[src/rtl/rs_sched_queue.sv]
// ============================================================================
// Module   : rs_sched_queue
// Purpose  : Per-FU reservation-station queue. It takes dispatch packets and
//            holds each one until every bit of its dependency mask has been
//            cleared by wakeup broadcasts. It then issues the oldest ready
//            entry to its functional unit with a valid/ready handshake.
// Ports    : clk, rst            - clock, asynchronous active-high reset
//            flush_i             - synchronous invalidate of all entries
//            disp_valid_i/_ready_o, disp_pkt_i, disp_dep_mask_i, disp_slot_o
//                                - dispatch side; disp_slot_o is the slot a
//                                  dispatch in this cycle fills
//            wk_valid_i, wk_slot_i - per-FU wakeup of one local slot
//                                  (FU0 in the LSBs)
//            iss_valid_o/iss_ready_i, iss_pkt_o, iss_slot_o - issue side
//            occupancy_o         - number of valid entries
// Revision : 1.0 - initial release
// ============================================================================
`default_nettype none

package core_pkg;
    typedef struct packed {
        logic [6:0]  opcode;
        logic [4:0]  rd;
        logic [4:0]  rs1;
        logic [4:0]  rs2;
        logic [31:0] imm;
        logic [5:0]  rob_tag;
    } disp_packet_t;

    localparam int unsigned C_PKT_W = $bits(disp_packet_t);
endpackage

module rs_sched_queue #(
    parameter int unsigned RS_ENTRIES = 8,
    parameter int unsigned NUM_FUS    = 2,
    parameter int unsigned FU_ID      = 0
) (
    input  logic                                 clk,
    input  logic                                 rst,
    input  logic                                 flush_i,
    input  logic                                 disp_valid_i,
    output logic                                 disp_ready_o,
    input  logic [core_pkg::C_PKT_W-1:0]         disp_pkt_i,
    input  logic [RS_ENTRIES*NUM_FUS-1:0]        disp_dep_mask_i,
    output logic [$clog2(RS_ENTRIES)-1:0]        disp_slot_o,
    input  logic [NUM_FUS-1:0]                   wk_valid_i,
    input  logic [NUM_FUS*$clog2(RS_ENTRIES)-1:0] wk_slot_i,
    output logic                                 iss_valid_o,
    input  logic                                 iss_ready_i,
    output logic [core_pkg::C_PKT_W-1:0]         iss_pkt_o,
    output logic [$clog2(RS_ENTRIES)-1:0]        iss_slot_o,
    output logic [$clog2(RS_ENTRIES):0]          occupancy_o
);

    localparam int unsigned c_IDX_W = $clog2(RS_ENTRIES);
    localparam int unsigned c_GLB_W = RS_ENTRIES * NUM_FUS;
    localparam int unsigned c_PKT_W = core_pkg::C_PKT_W;
    localparam logic [c_IDX_W:0] c_OCC_ONE = {{c_IDX_W{1'b0}}, 1'b1};

    // Elaboration-time parameter sanity checks.
    if (RS_ENTRIES < 2 || (RS_ENTRIES & (RS_ENTRIES - 1)) != 0) begin : g_bad_entries
        $error("rs_sched_queue: RS_ENTRIES must be a power of two >= 2");
    end
    if (FU_ID >= NUM_FUS) begin : g_bad_fu_id
        $error("rs_sched_queue: FU_ID must be below NUM_FUS");
    end

    // ------------------------------------------------------------------------
    // State
    // ------------------------------------------------------------------------
    logic [RS_ENTRIES-1:0] valid_q, valid_d;
    logic [c_PKT_W-1:0]    pkt_q  [RS_ENTRIES];
    logic [c_PKT_W-1:0]    pkt_d  [RS_ENTRIES];
    logic [c_GLB_W-1:0]    mask_q [RS_ENTRIES];
    logic [c_GLB_W-1:0]    mask_d [RS_ENTRIES];
    // age_q[i][j] = 1 means slot i is older than slot j.
    logic [RS_ENTRIES-1:0] age_q  [RS_ENTRIES];
    logic [RS_ENTRIES-1:0] age_d  [RS_ENTRIES];
    logic [c_IDX_W:0]      occ_q, occ_d;

    // ------------------------------------------------------------------------
    // Combinational decode
    // ------------------------------------------------------------------------
    logic [c_GLB_W-1:0]    w_wake_clr;
    logic                  w_any_free;
    logic [c_IDX_W-1:0]    w_free_slot;
    logic [RS_ENTRIES-1:0] w_ready;
    logic [RS_ENTRIES-1:0] w_sel_oh;
    logic [c_IDX_W-1:0]    w_sel_slot;
    logic [c_PKT_W-1:0]    w_sel_pkt;
    logic                  w_disp_fire;
    logic                  w_iss_fire;

    // Global dependency bits cleared by this cycle's wakeups.
    always_comb begin
        w_wake_clr = '0;
        for (int f = 0; f < int'(NUM_FUS); f++) begin
            if (wk_valid_i[f]) begin
                w_wake_clr[f * int'(RS_ENTRIES) + int'(wk_slot_i[f*c_IDX_W +: c_IDX_W])] = 1'b1;
            end
        end
    end

    // Lowest-index free slot; scanning downwards leaves the lowest one last.
    always_comb begin
        w_free_slot = '0;
        for (int i = int'(RS_ENTRIES) - 1; i >= 0; i--) begin
            if (!valid_q[i]) begin
                w_free_slot = c_IDX_W'(i);
            end
        end
    end

    assign w_any_free = ~&valid_q;

    // Readiness uses only the registered mask, so a wakeup takes effect
    // one cycle after its edge.
    always_comb begin
        w_ready = '0;
        for (int i = 0; i < int'(RS_ENTRIES); i++) begin
            w_ready[i] = valid_q[i] && (mask_q[i] == '0);
        end
    end

    // An entry wins when no other ready entry is older than it. The age
    // matrix is a total order over valid entries, so at most one bit is set.
    always_comb begin
        w_sel_oh = '0;
        for (int i = 0; i < int'(RS_ENTRIES); i++) begin
            w_sel_oh[i] = w_ready[i];
            for (int j = 0; j < int'(RS_ENTRIES); j++) begin
                if (j != i && w_ready[j] && age_q[j][i]) begin
                    w_sel_oh[i] = 1'b0;
                end
            end
        end
    end

    // One-hot to slot/packet via OR-reduction; both are zero when idle.
    always_comb begin
        w_sel_slot = '0;
        w_sel_pkt  = '0;
        for (int i = 0; i < int'(RS_ENTRIES); i++) begin
            if (w_sel_oh[i]) begin
                w_sel_slot = w_sel_slot | c_IDX_W'(i);
                w_sel_pkt  = w_sel_pkt | pkt_q[i];
            end
        end
    end

    assign w_disp_fire = disp_valid_i && w_any_free;
    assign w_iss_fire  = (|w_ready) && iss_ready_i;

    // ------------------------------------------------------------------------
    // Next state
    // ------------------------------------------------------------------------
    always_comb begin
        valid_d = valid_q;
        occ_d   = occ_q;
        for (int i = 0; i < int'(RS_ENTRIES); i++) begin
            pkt_d[i]  = pkt_q[i];
            mask_d[i] = mask_q[i] & ~w_wake_clr;
            age_d[i]  = age_q[i];
        end

        if (w_iss_fire) begin
            valid_d = valid_d & ~w_sel_oh;
            for (int i = 0; i < int'(RS_ENTRIES); i++) begin
                if (w_sel_oh[i]) begin
                    age_d[i] = '0;
                end
                age_d[i] = age_d[i] & ~w_sel_oh;
            end
        end

        if (w_disp_fire) begin
            valid_d[w_free_slot] = 1'b1;
            pkt_d[w_free_slot]   = disp_pkt_i;
            // Same-cycle wakeups also apply to the incoming mask.
            mask_d[w_free_slot]  = disp_dep_mask_i & ~w_wake_clr;
            // Every entry that survives this edge is older than the new one.
            for (int i = 0; i < int'(RS_ENTRIES); i++) begin
                age_d[i][w_free_slot] = valid_q[i] && !(w_iss_fire && w_sel_oh[i]);
            end
            age_d[w_free_slot] = '0;
        end

        if (w_disp_fire && !w_iss_fire) begin
            occ_d = occ_q + c_OCC_ONE;
        end else if (!w_disp_fire && w_iss_fire) begin
            occ_d = occ_q - c_OCC_ONE;
        end

        if (flush_i) begin
            valid_d = '0;
            occ_d   = '0;
            for (int i = 0; i < int'(RS_ENTRIES); i++) begin
                mask_d[i] = '0;
                age_d[i]  = '0;
            end
        end
    end

    always_ff @(posedge clk or posedge rst) begin
        if (rst) begin
            valid_q <= '0;
            occ_q   <= '0;
            for (int i = 0; i < int'(RS_ENTRIES); i++) begin
                pkt_q[i]  <= '0;
                mask_q[i] <= '0;
                age_q[i]  <= '0;
            end
        end else begin
            valid_q <= valid_d;
            occ_q   <= occ_d;
            for (int i = 0; i < int'(RS_ENTRIES); i++) begin
                pkt_q[i]  <= pkt_d[i];
                mask_q[i] <= mask_d[i];
                age_q[i]  <= age_d[i];
            end
        end
    end

    // ------------------------------------------------------------------------
    // Outputs
    // ------------------------------------------------------------------------
    assign disp_ready_o = w_any_free;
    assign disp_slot_o  = w_free_slot;
    assign iss_valid_o  = |w_ready;
    assign iss_slot_o   = w_sel_slot;
    assign iss_pkt_o    = w_sel_pkt;
    assign occupancy_o  = occ_q;

endmodule

`default_nettype wire

[config.mk]
export PLATFORM = ihp-sg13g2
export DESIGN_NAME = rs_sched_queue
export DESIGN_NICKNAME = d
export VERILOG_FILES = /design/src/rtl/rs_sched_queue.sv
export SDC_FILE = /design/constraint.sdc
export NUM_CORES = 2
export LEC_CHECK = 0
export BUFFER_PORTS_ARGS = -buffer_cell sg13g2_buf_2
export CAP_MARGIN = 5
export CORE_UTILIZATION = 45
export CTS_CLUSTER_DIAMETER = 200
export DETAILED_ROUTE_END_ITERATION = 10
export SYNTH_ARGS = -nofsm -noshare
export SYNTH_HDL_FRONTEND = slang
export SYNTH_SLANG_ARGS = --single-unit
[constraint.sdc]
create_clock -name clk -period 16.7 [get_ports clk]
set_input_delay 1.67 -clock clk [delete_from_list [all_inputs] [get_ports clk]]
set_output_delay 1.67 -clock clk [all_outputs]
set_load 0.01 [all_outputs]
==> flow_metrics.tcl <==
set metrics [dict create \
    grt_pass1_wl_mm 177 \
    cts_hold_buf 0 \
    setup.worst_path.class "reg2out" \
    setup_tns_ns 0 \
    outcome "complete, but fails checks" \
    hold_violations 0 \
    initial_core_util_pct 45.6 \
    clock-skew-final_ns 0.0190 \
    track_usage_pct 10.1 \
    vias 21237 \
    cts_resized 0 \
    io_pins 161 \
    via_per_inst 7.42 \
    syn_nets 2643 \
    route.metal4.wl_mm 3.08 \
    crit_buf_inv 5 \
    hpwl_mm 87.1 \
    p_leak_nw 4240 \
    cp.arrival_ns 3.28 \
    cp_max_fo 8 \
    setup_viol 0 \
    rsz0062_at_grt "no" \
    topRoutingLayerUsed "Metal5" \
    netlist_instances 2554 \
    grt_max_degree 17 \
    clockBufferDepth 3 \
    fillers 6462 \
    critPathMaxStageDelay_ns 0.44 \
    area_delta_synth_final_pct 10.4 \
    fmax_mhz 202 \
    drt-metal2-wl_mm 59.3 \
    worstMarginPinSlew_ns 0.558 \
    ctsHtreeMaxLevel 4 \
    synthDistinctLibCells 38 \
    ir_drop_mv 1.12 \
    antenna_found_initial 2 \
    drt_first_pass_iters 5 \
    wirelength_mm 119 \
    tritoncts "done" \
    post-route-drc-count 0 \
    place_congestion 0.514 \
    avgSynthCellArea_um2 21.8 \
    ant_nets 0 \
    cp-end-kind "output pin" \
    wl_metal3_mm 56.7 \
    die_w_um 386 \
    num_antenna_cells 0 \
    ys_seq_area_share_pct 59.6 \
    maxCapViolCount 0 \
    core_area_mm2 0.122 \
    portBuffers 160 \
    crit_chain "nor2b_2 > nand4_1 > nor4_2 > a22oi_1 > and4_1 > buf_1 > buf_1 > buf_1 > buf_1 > a22oi_1 > nand4_1 > buf_2" \
    routedWlPerCell_um 41.6 \
    clk_pin_slew_ns 0.02 \
    row_count 92 \
    required_ns 15.03 \
    yosysWarnings 1 \
    grt_overflow_total 0 \
    fin_hold_ws_ns 0.296 \
    taps 0 \
    worst_path_dominant_cell_family "simple AND/OR/NAND/NOR gates" \
    synth_area_mm2 0.0556 \
    critPathLaunchType "register" \
    cts_sinks 676 \
    yosys-top-cells-area "dfrbpq_1 (60%), mux2_1 (16%), a22oi_1 (5.3%)" \
    p_per_area_mw_per_mm2 65.5 \
    synth_top_area_cell "dfrbpq_1" \
    grt_pass1_vias 22600 \
    drv_fanout 1 \
    die_y_um 386 \
    min_period_ns 4.95 \
    cpMaxStageDelayCell "nor4_2" \
    synth_top_area_share_pct 59.6 \
    drive_gt1_share_pct 11.6 \
    clock_latency_ns 0.35 \
    hold_class "reg2reg" \
    synth-seq-cells 676 \
    cp_common_cell "buf_1" \
    finalCritPeriodShare_pct 29.7 \
    relSlewSlack_pct 77.7 \
    rrSetupSlack_ns 13.94 \
    num-nets-final 2940 \
    first_iter_violations 1125 \
    slew_violations 0 \
    ys.flop_type "dfrbpq_1" \
    violations "fanout limit" \
    cts_setup_buffers 0 \
    cts_buffers 102 \
    die_area_mm2 0.149 \
    cts-root-buf "buf_16" \
]
[synth_stat cells, types with 17 or more instances]
master,count
dfrbpq_1,676
mux2_1,483
nand2_1,285
a22oi_1,271
a21oi_1,167
buf_1,153
buf_2,58
nand3_1,52
buf_4,49
and2_1,46
nor2_1,42
nand4_1,41
buf_8,35
a21oi_2,18
nor2b_1,17
nor4_1,17
[power breakdown]
| group | switching (W) | internal (W) |
|---|---|---|
| Sequential | 0.0000368 | 0.00232 |
| Clock | 0.000492 | 0.000982 |
| Combinational | 0.0000972 | 0.0000804 |
| Total | 0.000626 | 0.00339 |
[logic make-up after synthesis]
family / Yosys count / synth area share [%]
xor gates and xnor gates: 5 / 0.131
AOI/OAI and AO/OA: 484 / 9.07
and+or+nand+nor: 597 / 9.52
buffers and inverters: 309 / 5.92
DFF: 676 / 59.6
muxes: 483 / 15.8
[state kept, by name, summed over array words and instances (netlist names)]
name / count
mask_q: 128
pkt_q: 480
occupancy_o: 4
age_q: 56
valid_q: 8
[layout make-up]
cell class,count,area [µm²],share of cell area [%]
clock inverter,1,10.9,0.0177
timing repair buffer,489,3840,6.26
clock buffer,113,5130,8.36
sequential,676,33100,54.0
inverter,13,70.8,0.115
multi-input combinational,1569,19200,31.3
[final timing paths]
path,start,endpoint,depth (start not counted)
max,valid_q[4],iss_pkt_o[34],12
min,mask_q[46],mask_q[46],2
max reg2reg,valid_q[0],pkt_q[107],8
min reg2reg,mask_q[46],mask_q[46],2
max in group asynchronous,rst,pkt_q[300],10
min in group asynchronous,rst,pkt_q[425],2
[layout by cell type, fill, tap and decap left out, types with 16 or more instances in the layout]
cell | Yosys | routed
a21oi_1 | 167 | 167
a22oi_1 | 271 | 271
nand4_1 | 41 | 41
a21o_1 | 16 | 16
nand2_1 | 285 | 285
buf_2 | 58 | 160
nor4_1 | 17 | 17
nand3_1 | 52 | 52
dfrbpq_1 | 676 | 676
nor2_1 | 42 | 42
a21oi_2 | 18 | 18
nor2b_1 | 17 | 17
buf_1 | 153 | 329
mux2_1 | 483 | 483
buf_16 | 1 | 113
and2_1 | 46 | 46
[worst min-delay path: cells and delay by family (launching register included)]
kind	cells	cell delay (ns)
flip-flops	1	0.17
AO/OA/AOI/OAI	1	0.05
AND/OR/NAND/NOR	1	0.03
[routing by layer]
layer	vias to the layer above	track usage [%]
Metal4	10	0.191
Metal1	10235	-
Metal3	450	17.6
Metal2	10542	23.2
Metal5	-	0.0115
[metrics by stage]
step | instances | total power, W | utilization, % | setup slack [ns] | area, µm²
after detailed placement | 2747 | 0.00256 | 46.1 | 12.15 | 56200
after global routing | 2861 | 0.00410 | 50.3 | 11.51 | 61300
after floorplan | 2554 | 0.00257 | - | 3.49 | 55600
after CTS | 2861 | 0.00402 | 50.3 | 11.73 | 61300
final | 2861 | 0.00402 | 50.3 | 11.75 | 61300
after global placement | 2747 | 0.00255 | 46.1 | 12.22 | 56200
Note: power is estimated with default switching activity, not from simulation.
